[src/rtl/top_broadcast_transmitter.sv]
// Serialises top into LANES-bit beats (LSB chunk first) and broadcasts them to N_DEST channels.
// Define TOP_BROADCAST_PARITY_EN to append an XOR parity beat to every transfer.
module top_broadcast_transmitter #(
    parameter int unsigned TOP_WIDTH     = 128,
    parameter int unsigned LANES         = 2,
    parameter int unsigned N_DEST        = 4,
    parameter int unsigned FANOUT_STAGES = 2
) (
    input  logic                           clk,
    input  logic                           rst,
    input  logic [TOP_WIDTH-1:0]           top,
    input  logic                           transmitTop,
    output logic                           busy,
    output logic                           doneTransmitting,
    output logic [N_DEST*(LANES+1)-1:0]    topChannel
);
    localparam int unsigned Chunks     = TOP_WIDTH / LANES;
    localparam int unsigned CountWidth = $clog2(Chunks + 1);
    localparam int unsigned FrameWidth = LANES + 1;
    localparam logic [CountWidth-1:0] LastCount = CountWidth'(Chunks - 1);

    typedef enum logic [1:0] {
        StIdle,
`ifdef TOP_BROADCAST_PARITY_EN
        StParity,
`endif
        StSend
    } state_t;

    state_t                  state;
    logic [TOP_WIDTH-1:0]    shiftReg;
    logic [TOP_WIDTH-1:0]    shadowTop;
    logic                    pending;
    logic [CountWidth-1:0]   beatCount;
    logic [FrameWidth-1:0]   coreFrame;
    logic                    coreLast;
`ifdef TOP_BROADCAST_PARITY_EN
    logic [LANES-1:0]        parityAcc;
`endif

    // A request on the completing edge beats the older shadow value.
    logic                    restart;
    logic [TOP_WIDTH-1:0]    nextTop;
    assign restart = transmitTop || pending;
    assign nextTop = transmitTop ? top : shadowTop;

    assign busy = (state != StIdle);

    always_ff @(posedge clk) begin
        if (rst) begin
            state     <= StIdle;
            shiftReg  <= '0;
            shadowTop <= '0;
            pending   <= 1'b0;
            beatCount <= '0;
            coreFrame <= '0;
            coreLast  <= 1'b0;
`ifdef TOP_BROADCAST_PARITY_EN
            parityAcc <= '0;
`endif
        end else begin
            case (state)
                StIdle: begin
                    coreFrame <= '0;
                    coreLast  <= 1'b0;
                    if (transmitTop) begin
                        shiftReg  <= top;
                        beatCount <= '0;
`ifdef TOP_BROADCAST_PARITY_EN
                        parityAcc <= '0;
`endif
                        state     <= StSend;
                    end
                end
                StSend: begin
                    coreFrame <= {1'b1, shiftReg[LANES-1:0]};
                    shiftReg  <= shiftReg >> LANES;
                    beatCount <= beatCount + 1'b1;
`ifdef TOP_BROADCAST_PARITY_EN
                    parityAcc <= parityAcc ^ shiftReg[LANES-1:0];
                    coreLast  <= 1'b0;
                    if (transmitTop) begin
                        shadowTop <= top;
                        pending   <= 1'b1;
                    end
                    if (beatCount == LastCount) begin
                        state <= StParity;
                    end
`else
                    if (beatCount == LastCount) begin
                        coreLast <= 1'b1;
                        if (restart) begin
                            shiftReg  <= nextTop;
                            beatCount <= '0;
                            pending   <= 1'b0;
                        end else begin
                            state <= StIdle;
                        end
                    end else begin
                        coreLast <= 1'b0;
                        if (transmitTop) begin
                            shadowTop <= top;
                            pending   <= 1'b1;
                        end
                    end
`endif
                end
`ifdef TOP_BROADCAST_PARITY_EN
                StParity: begin
                    coreFrame <= {1'b1, parityAcc};
                    coreLast  <= 1'b1;
                    if (restart) begin
                        shiftReg  <= nextTop;
                        beatCount <= '0;
                        parityAcc <= '0;
                        pending   <= 1'b0;
                        state     <= StSend;
                    end else begin
                        state <= StIdle;
                    end
                end
`endif
                default: state <= StIdle;
            endcase
        end
    end

    if (FANOUT_STAGES == 0) begin : gDirect
        assign doneTransmitting = coreLast;
        for (genvar d = 0; d < N_DEST; d++) begin : gDest
            assign topChannel[d*FrameWidth +: FrameWidth] = coreFrame;
        end
    end else begin : gFanout
        localparam int unsigned PipeWidth = FANOUT_STAGES * FrameWidth;

        logic [FANOUT_STAGES-1:0] donePipe;
        always_ff @(posedge clk) begin
            if (rst) donePipe <= '0;
            else     donePipe <= (donePipe << 1) | FANOUT_STAGES'(coreLast);
        end
        assign doneTransmitting = donePipe[FANOUT_STAGES-1];

        // Each destination owns its own register chain so fanout load stays local.
        for (genvar d = 0; d < N_DEST; d++) begin : gDest
            logic [PipeWidth-1:0] pipe;
            always_ff @(posedge clk) begin
                if (rst) pipe <= '0;
                else     pipe <= (pipe << FrameWidth) | PipeWidth'(coreFrame);
            end
            assign topChannel[d*FrameWidth +: FrameWidth] = pipe[PipeWidth-1 -: FrameWidth];
        end
    end

endmodule
[config.mk]
export PLATFORM = asap7
export DESIGN_NAME = top_broadcast_transmitter
export DESIGN_NICKNAME = d
export VERILOG_FILES = /design/src/rtl/top_broadcast_transmitter.sv
export SDC_FILE = /design/constraint.sdc
export NUM_CORES = 1
export LEC_CHECK = 0
export BUFFER_PORTS_ARGS = -buffer_cell BUFx2_ASAP7_75t_R
export CELL_PAD_IN_SITES_DETAIL_PLACEMENT = 0
export CELL_PAD_IN_SITES_GLOBAL_PLACEMENT = 1
export CORE_MARGIN = 0.5
export CORE_UTILIZATION = 45
export CORNER = BC
export CTS_CLUSTER_DIAMETER = 20
export DETAILED_ROUTE_END_ITERATION = 16
export PLACE_DENSITY = 0.76
export REMOVE_ABC_BUFFERS = 1
export SETUP_SLACK_MARGIN = 50.0
export SLEW_MARGIN = 15
export SYNTH_ARGS = -nofsm -noshare
export SYNTH_HDL_FRONTEND = slang
export SYNTH_SLANG_ARGS = --single-unit
[constraint.sdc]
# times in ps, capacitances in fF
create_clock -name clk -period 486 [get_ports clk]
set_input_delay 97.2 -clock clk [delete_from_list [all_inputs] [get_ports clk]]
set_output_delay 97.2 -clock clk [all_outputs]
set_load 0.5 [all_outputs]
==> impl_metrics.yaml, run 1 <==
outcome:
  status: "complete, no violations"
cts:
  clk_latency_ps: 70
  cts_buffers: 17
  cts_tree: "built"
  cts_max_level: 1
  cts-root-buf: "BUFx8"
  clock-sinks: 277
  cts.repair.resized: 0
  cts.path.max_buffers: 3
  clk_pin_slew_ps: 14
  cts_setup_buffers: 0
  cts_hold_buffers: 0
setup_path:
  crit_path_end_kind: "flip-flop"
  crit_top_cell: "BUFx6f"
  ff2ff_setup_slack_ps: 182
  start_kind: "flip-flop"
  crit_fanout: 129
  path_cells: "BUFx6f, NAND2x2, BUFx6f, OAI22x1, OR3x1"
  worstSetupEndpoint: "shiftReg[59]$_SDFFE_PP0P_"
  worstReg2RegStart: "state[0]$_SDFFE_PP0P_"
  crit_family: "buffers and inverters"
  worstPathArrival_ps: 366
  r2r_cells: 5
  required_ps: 548
  critPathSlowestCell: "DFFHQNx3"
  r2r_end: "shiftReg[59]$_SDFFE_PP0P_"
  startpoint: "state[0]$_SDFFE_PP0P_"
  slowest_delay_ps: 64
  worst-path-stages: 5
  critical_path_class: "reg2reg"
  cp_num_buf_inv: 2
place:
  port_buffers: 144
  gp_congestion: 0.512
  dp.final_hpwl_mm: 2.79
die:
  start_util_pct: 45.6
  rows: 83
  fp.coreArea_um2: 506
  die_w_um: 23.6
  die_h_um: 23.6
  die-area_um2: 559
  io_pins: 145
layout:
  fin_util_pct: 47.5
  drive_above_1_share_pct: 24.6
  insertedDiodeCount: 0
  synthToLayoutAreaGrowth_pct: 4.31
  nets: 2062
routing:
  vias_per_cell: 8.04
  drtPass1Iterations: 4
  drc: 0
  drt_iter0_markers: 362
  wl_m2_mm: 2.06
  postRouteAntennaNets: 0
  m3_length_mm: 2.47
  vias: 16944
  routed_wl_mm: 5.00
  wl_per_cell_um: 2.37
  wl_m4_um: 375
timing:
  worstMarginPinSlew_ps: 193
  whs_ps: 31.3
  finalCriticalPeriod_ps: 304
  drv_slew: 0
  period_share_pct: 62.6
  slew-limit-headroom_pct: 39.8
  rsz0062_at_grt: "false"
  setup_viol: 0
  achievable-frequency_mhz: 3290
  hold_viol: 0
  fin_setup_tns_ps: 0
  skew_ps: 8.97
global_routing:
  grt_pass1_vias: 15947
  grt_max_degree: 134
  grt-ovfl-total: 0
  groute.usage.overall_pct: 10.5
  grt_pass1_wl_mm: 7.88
hold_path:
  worstHoldPathType: "reg2reg"
pwr:
  irDropWorstVdd_uv: 3110
  powerDensity_nw_per_um2: 8600
  p_leak_uw: 0.153
logic_synthesis:
  synth_cell_types: 25
  syn_area_um2: 231
  ys_top_cells_by_area: "DFFHQNx1, OR3x1, AND3x1"
  synth_cells: 1939
  ys_warn_count: 1
  synth_flop_cell: "DFFHQNx1"
  synth_area_leader_cell: "DFFHQNx1"
  ys_ff_latch: 277
  avgSynthCellArea_um2: 0.119
  ys_async_sr_fraction_pct: 0
  yosysTopAreaCellShare_pct: 35.0
  synth-seq-area-share_pct: 35.0
run:
  drv_cap: 0
-- power by group --
part / switching [uW] / leakage [uW] / internal (uW)
registers: 57.1 / 0.0450 / 941
logic: 200 / 0.102 / 186
clock network: 324 / 0.00631 / 360
total: 581 / 0.153 / 1490
-- area by class of cell --
cell class,instances,area (um2)
clock buffer,28,6.40
sequential,277,80.8
fill,2622,265
timing repair buffer,172,14.0
tap,166,4.84
multi-input combinational,1201,123
inverter,262,11.5
clock inverter,2,0.219
-- metal layers --
layer,track usage (%),part of all wire (%),vias to the layer above
M1,-,-,6657
M3,22.1,49,835
M7,0,0,-
M6,0,0,0
M4,1.52,7.5,112
M2,25.8,41,9340
M5,1.47,1.8,0
-- stage by stage --
stage               power, uW  instance area, um2  cells  setup slack (ps)
floorplan                1340                 215   1740              -391
finish                   2070                 240   2108               182
CTS                      2070                 240   2108               191
global placement         1400                 234   2078               145
global route             2120                 240   2108               178
detailed placement       1410                 234   2078               141
-- sequential cells by signal (all words and copies together), names as in the netlist --
| signal | flops |
|---|---|
| beatCount | 7 |
| coreFrame | 3 |
| coreLast | 1 |
| gFanout.donePipe | 2 |
| gFanout.gDest.pipe | 6 |
| pending | 1 |
| shadowTop | 128 |
| shiftReg | 128 |
| state | 1 |
-- synthesized netlist by cell type, drive strengths merged (3+ instances only) --
cell type  instances
DFFHQN           277
OR3              264
INV              262
AND3             257
BUF              199
OA21             133
NAND2            132
OAI21            130
OA211            128
OAI22            126
NOR2              10
AOI21              7
AND2               4
OR2                3
-- cell usage in the layout, fill, tap and decap left out, types with 14 or more instances in the layout --
cell type,Yosys,layout
AND3x1,257,257
BUFx16f,0,14
BUFx2,169,146
BUFx6f,15,17
DFFHQNx1,277,276
INVx1,261,260
NAND2x1,131,131
OA211x2,128,128
OA21x2,133,133
OAI21x1,130,130
OAI22x1,126,126
OR3x1,264,262
-- worst min path at each step --
stage                                        startpoint                                  end  cells after the start
finish              gFanout.gDest[0].pipe[1]$_SDFF_PP0_  gFanout.gDest[0].pipe[4]$_SDFF_PP0_                      1
global route                    coreFrame[0]$_SDFF_PP0_  gFanout.gDest[0].pipe[0]$_SDFF_PP0_                      1
CTS                 gFanout.gDest[0].pipe[1]$_SDFF_PP0_  gFanout.gDest[0].pipe[4]$_SDFF_PP0_                      1
detailed placement       gFanout.donePipe[0]$_SDFF_PP0_       gFanout.donePipe[1]$_SDFF_PP0_                      1
global placement                    coreLast$_SDFF_PP0_       gFanout.donePipe[0]$_SDFF_PP0_                      1
floorplan                           coreLast$_SDFF_PP0_       gFanout.donePipe[0]$_SDFF_PP0_                      1
-- logic make-up after synthesis --
kind of cell	share of synthesized area [%]
and+or+nand+nor	25.7
AOI/OAI and AO/OA	27.3
buffers and inverters	11.8
DFF	35.0
xor gates and xnor gates	0.0696
Power figures use the tool's default switching activity.
==> run 2, diff against run 1 <==
==> constraint.sdc (replaced) <==
# times in ps, capacitances in fF
create_clock -name clk -period 290 [get_ports clk]
set_input_delay 58 -clock clk [delete_from_list [all_inputs] [get_ports clk]]
set_output_delay 58 -clock clk [all_outputs]
set_load 0.5 [all_outputs]
==> impl_metrics.yaml, run 2 (same netlist as run 1, synthesis figures left out) <==
routing:
  postRouteAntennaNets: 0
  vias_per_cell: 8.02
  wl_m4_um: 342
  routed_wl_mm: 5.04
  drtPass1Iterations: 4
  drt_iter0_markers: 464
  wl_per_cell_um: 2.36
  top_layer: "M5"
  wl_m2_mm: 2.09
  m3_length_mm: 2.52
  drc: 0
  vias: 17103
die:
  fp.coreArea_um2: 506
  rows: 83
  die_w_um: 23.6
  die_h_um: 23.6
  start_util_pct: 45.6
  die-area_um2: 559
  io_pins: 145
timing:
  drv_slew: 0
  worstMarginPinSlew_ps: 169
  period_share_pct: 83.1
  hold_viol: 0
  setup_ws_ps: 49.0
  slew-limit-headroom_pct: 47.2
  achievable-frequency_mhz: 4150
  skew_ps: 7.19
  rsz0062_at_grt: "true"
  finalCriticalPeriod_ps: 241
  setup_viol: 0
setup_path:
  worstSetupEndpoint: "shiftReg[106]$_SDFFE_PP0P_"
  crit_fanout: 65
  path_cells: "OR3x2, OR3x4, BUFx6f, AND3x1, OR3x1"
  slowest_delay_ps: 46
  worstPathArrival_ps: 300
  worst-path-stages: 5
  required_ps: 349
  critical_path_class: "reg2reg"
  ff2ff_setup_slack_ps: 49
  r2r_cells: 5
  cp_num_buf_inv: 1
  crit_path_end_kind: "flip-flop"
  startpoint: "beatCount[3]$_SDFFE_PP0P_"
  critPathSlowestCell: "DFFHQNx1"
  r2r_end: "shiftReg[106]$_SDFFE_PP0P_"
  crit_family: "simple AND/OR/NAND/NOR gates"
  start_kind: "flip-flop"
  worstReg2RegStart: "beatCount[3]$_SDFFE_PP0P_"
cts:
  cts_max_level: 1
  clock-sinks: 277
  cts_tree: "built"
  cts.path.max_buffers: 3
  cts_buffers: 17
  cts_hold_buffers: 0
  cts-root-buf: "BUFx8"
  clk_pin_slew_ps: 14
  clk_latency_ps: 67
layout:
  layout_common_cells: "DFFHQNx1, OR3x1, INVx1"
  nFillCells: 2609
  final_cells: 2132
  insertedDiodeCount: 0
  drive_above_1_share_pct: 25.7
  nets: 2087
  reg.largest.list: "shadowTop: 128 flops, shiftReg: 128 flops, beatCount: 7 flops"
  final_common_cell: "DFFHQNx1"
  synthToLayoutAreaGrowth_pct: 5.96
pwr:
  powerDensity_nw_per_um2: 14200
  p_leak_uw: 0.158
  irDropWorstVdd_uv: 6780
  totalPowerFinal_uw: 3470
global_routing:
  grt_pass1_vias: 16179
  grt-ovfl-total: 0
  grt_max_degree: 129
  groute.usage.overall_pct: 10.8
  grt_pass1_wl_mm: 8.04
hold_path:
  worstHoldPathType: "in2reg"
  hold_depth: 3
run:
  drv_cap: 0
place:
  dp.final_hpwl_mm: 2.96
  gp_congestion: 0.533
  dpl_worst_slack_ps: 35.0
  port_buffers: 144
  placed_cells: 2099
outcome:
  status: "complete, no violations"
==> run 2: changes by cell type in the layout (fill, tap and decap cells not counted), moves of 2 or more <==
cell and delta:
BUFx6f +11, BUFx3 +9, INVx3 +5, BUFx2 -3, BUFx24 +3, BUFx4f -2, OR3x2 +2
==> run 2: area by class of cell <==
| cell class | instances | area [um2] | area share, % |
|---|---|---|---|
| Clock buffer | 22 | 6.04 | 2.47 |
| Multi-Input combinational cell | 1202 | 123 | 50.3 |
| Sequential cell | 277 | 80.8 | 33.1 |
| Timing Repair Buffer | 196 | 17.7 | 7.24 |
| Clock inverter | 7 | 0.554 | 0.227 |
| Tap cell | 166 | 4.84 | 1.98 |
| Inverter | 262 | 11.5 | 4.71 |
==> run 2: metrics by stage <==
stage | utilization (%) | cell area [um2] | setup TNS, ps | hold WS [ps]
6_report | 48.3 | 244 | 0 | 18.7
5_1_grt | 48.3 | 244 | 0 | 16.4
4_1_cts | 48.2 | 244 | 0 | 17.2
3_5_place_dp | 46.9 | 237 | 0 | 33.1
3_3_place_gp | 46.9 | 237 | 0 | 33.2
2_1_floorplan | - | 215 | -117055 | 32.4
==> run 2: where the power goes <==
group	switching (uW)	internal [uW]	total [uW]
Sequential	95.5	1580	1670
Combinational	338	317	655
Clock	545	595	1140
Total	979	2490	3470
==> run 2: timing repair <==
item	CTS	global route
pin swaps	1	0
cloned	1	0
setup buffers	0	3
endpoints found under the setup margin	61	85
gates resized for setup	4	3
==> run 2: how the worst min path moves through the flow <==
stage                                         from                                  end  slack, ps
floorplan                      coreLast$_SDFF_PP0_       gFanout.donePipe[0]$_SDFF_PP0_         32
global placement    gFanout.donePipe[0]$_SDFF_PP0_       gFanout.donePipe[1]$_SDFF_PP0_         33
detailed placement         coreFrame[2]$_SDFF_PP0_  gFanout.gDest[0].pipe[2]$_SDFF_PP0_         33
CTS                                       top[127]          shadowTop[127]$_SDFFE_PP0P_         17
global route                                   rst              coreFrame[0]$_SDFF_PP0_         16
finish                                         rst              coreFrame[0]$_SDFF_PP0_         19
==> run 2: layer usage <==
metal,GRT usage (%),vias up
M1,-,6708
M2,26.4,9465
M3,22.7,824
M4,1.66,106
M5,1.18,0
M6,0,0
M7,0,-
==> run 2: tightest hold or removal path, cell delays in order <==
cell and delay [ps]:
BUFx2 13, OR2x6 17, NOR2x1 7
==> run 3, diff against run 2 <==
==> constraint.sdc (replaced) <==
# times in ps, capacitances in fF
create_clock -name clk -period 225 [get_ports clk]
set_input_delay 45 -clock clk [delete_from_list [all_inputs] [get_ports clk]]
set_output_delay 45 -clock clk [all_outputs]
set_load 0.5 [all_outputs]
==> impl_metrics.yaml, run 3 (same netlist as run 1, synthesis figures left out) <==
layout:
  drive_above_1_share_pct: 30.2
  layout_common_cells: "DFFHQNx1, OR3x1, AND3x1"
  insertedDiodeCount: 0
  final_cell_area_um2: 268
  final_common_cell: "DFFHQNx1"
  nets: 2211
  nFillCells: 2618
  fin_util_pct: 52.9
  reg.largest.list: "shadowTop: 128 flops, shiftReg: 128 flops, beatCount: 7 flops"
  synthToLayoutAreaGrowth_pct: 16.1
timing:
  achievable-frequency_mhz: 4310
  hold_viol: 0
  skew_ps: 8.57
  setup_ws_ps: -6.79
  rsz0062_at_grt: "true"
  setup_viol: 22
  drv_slew: 0
  period_share_pct: 103
  slew-limit-headroom_pct: 31.2
  finalCriticalPeriod_ps: 232
  fin_setup_tns_ps: -97.0
  worstMarginPinSlew_ps: 220
setup_path:
  worstPathArrival_ps: 288
  crit_path_end_kind: "flip-flop"
  start_kind: "flip-flop"
  crit_fanout: 64
  required_ps: 281
  critical_path_class: "reg2reg"
die:
  die_h_um: 23.6
  fp.coreArea_um2: 506
  start_util_pct: 45.6
  rows: 83
  die_w_um: 23.6
  io_pins: 145
  die-area_um2: 559
routing:
  drt_iter0_markers: 435
  vias: 18240
  drc: 0
  vias_per_cell: 8.09
  drtPass1Iterations: 4
  routed_wl_mm: 5.79
  postRouteAntennaNets: 0
  wl_per_cell_um: 2.56
hold_path:
  worstHoldPathType: "in2reg"
pwr:
  p_leak_uw: 0.191
  irDropWorstVdd_uv: 7110
  powerDensity_nw_per_um2: 17200
place:
  dpl_worst_slack_ps: 3.04
  gp_congestion: 0.536
  dp.final_hpwl_mm: 3.07
  placed_area_um2: 240
  port_buffers: 144
cts:
  clk_pin_slew_ps: 18
  cts_tree: "built"
  cts.path.max_buffers: 3
  cts_max_level: 1
  clk_latency_ps: 70
  cts_buffers: 17
  cts-root-buf: "BUFx8"
  clock-sinks: 277
global_routing:
  grt_pass1_vias: 16592
  groute.usage.overall_pct: 11.7
  grt-ovfl-total: 0
  grt_max_degree: 131
  grt_pass1_wl_mm: 8.60
outcome:
  status: "complete, but fails checks"
  violations: "setup timing"
run:
  drv_cap: 0
[run 3: cell types whose count changed in the layout (fill, tap and decap cells not counted), sizes merged]
cell and delta:
BUF +120, AND2 +4, INV -1, OA21 +1
[run 3: final timing paths]
| kind | start | end | slack, ps | depth (start not counted) |
|---|---|---|---|---|
| worst max-delay path | state[0]$_SDFFE_PP0P_ | shiftReg[63]$_SDFFE_PP0P_ | -7 | 7 |
| worst min-delay path | top[127] | shadowTop[127]$_SDFFE_PP0P_ | 4 | 3 |
| worst max register to register | state[0]$_SDFFE_PP0P_ | shiftReg[63]$_SDFFE_PP0P_ | -7 | 7 |
| worst min register to register | gFanout.gDest[0].pipe[1]$_SDFF_PP0_ | gFanout.gDest[0].pipe[4]$_SDFF_PP0_ | 32 | 1 |
[run 3: repair_timing]
| action | 4_1_cts | 5_1_grt |
|---|---|---|
| setup buffers | 29 | 21 |
| setup endpoints to repair | 276 | 277 |
| pin swaps | 57 | 116 |
| hold buffers | 0 | 0 |
| cloned | 30 | 27 |
| resized for setup | 115 | 115 |
[run 3: where the power goes]
| part | total [uW] | internal (uW) | switching (uW) | leakage, uW |
|---|---|---|---|---|
| registers | 2150 | 2030 | 122 | 0.0450 |
| clock network | 1490 | 772 | 723 | 0.00646 |
| logic | 966 | 494 | 471 | 0.140 |
| total | 4610 | 3300 | 1320 | 0.191 |
[run 3: cell type report]
type,count,area [um2],share of cell area (%)
multi-input cells,1207,124,46.2
flip-flops and latches,277,80.8,30.2
repair buffers,315,40.1,15.0
inverters,262,11.6,4.34
clock buffers,23,6.07,2.27
well taps,166,4.84,1.81
clock inverters,6,0.612,0.229
[run 3: per-layer routing]
layer  up-vias  global-route usage, %  wire, um
M1        6962                      -         -
M2        9997                   28.9      2300
M3        1164                   24.2      2830
M4         117                   2.19       549
M5           0                   1.42       105
M6           0                      0         0
M7           -                      0         0
[run 3: per-stage QoR]
step | hold WS [ps] | total power, uW | instances
floorplan | 32.4 | 2890 | 1740
global placement | 33.0 | 3060 | 2120
detailed placement | 33.2 | 3070 | 2120
CTS | 3.17 | 4580 | 2208
global route | 1.88 | 4720 | 2256
finish | 3.63 | 4610 | 2256
[run 3: worst max-delay path, stage by stage (launching register included)]
cell	delay, ps
DFFHQNx3	54
BUFx6f	17
BUFx6f	11
OR2x6	20
INVx3	12
BUFx24	21
AND3x1	30
OR3x1	13
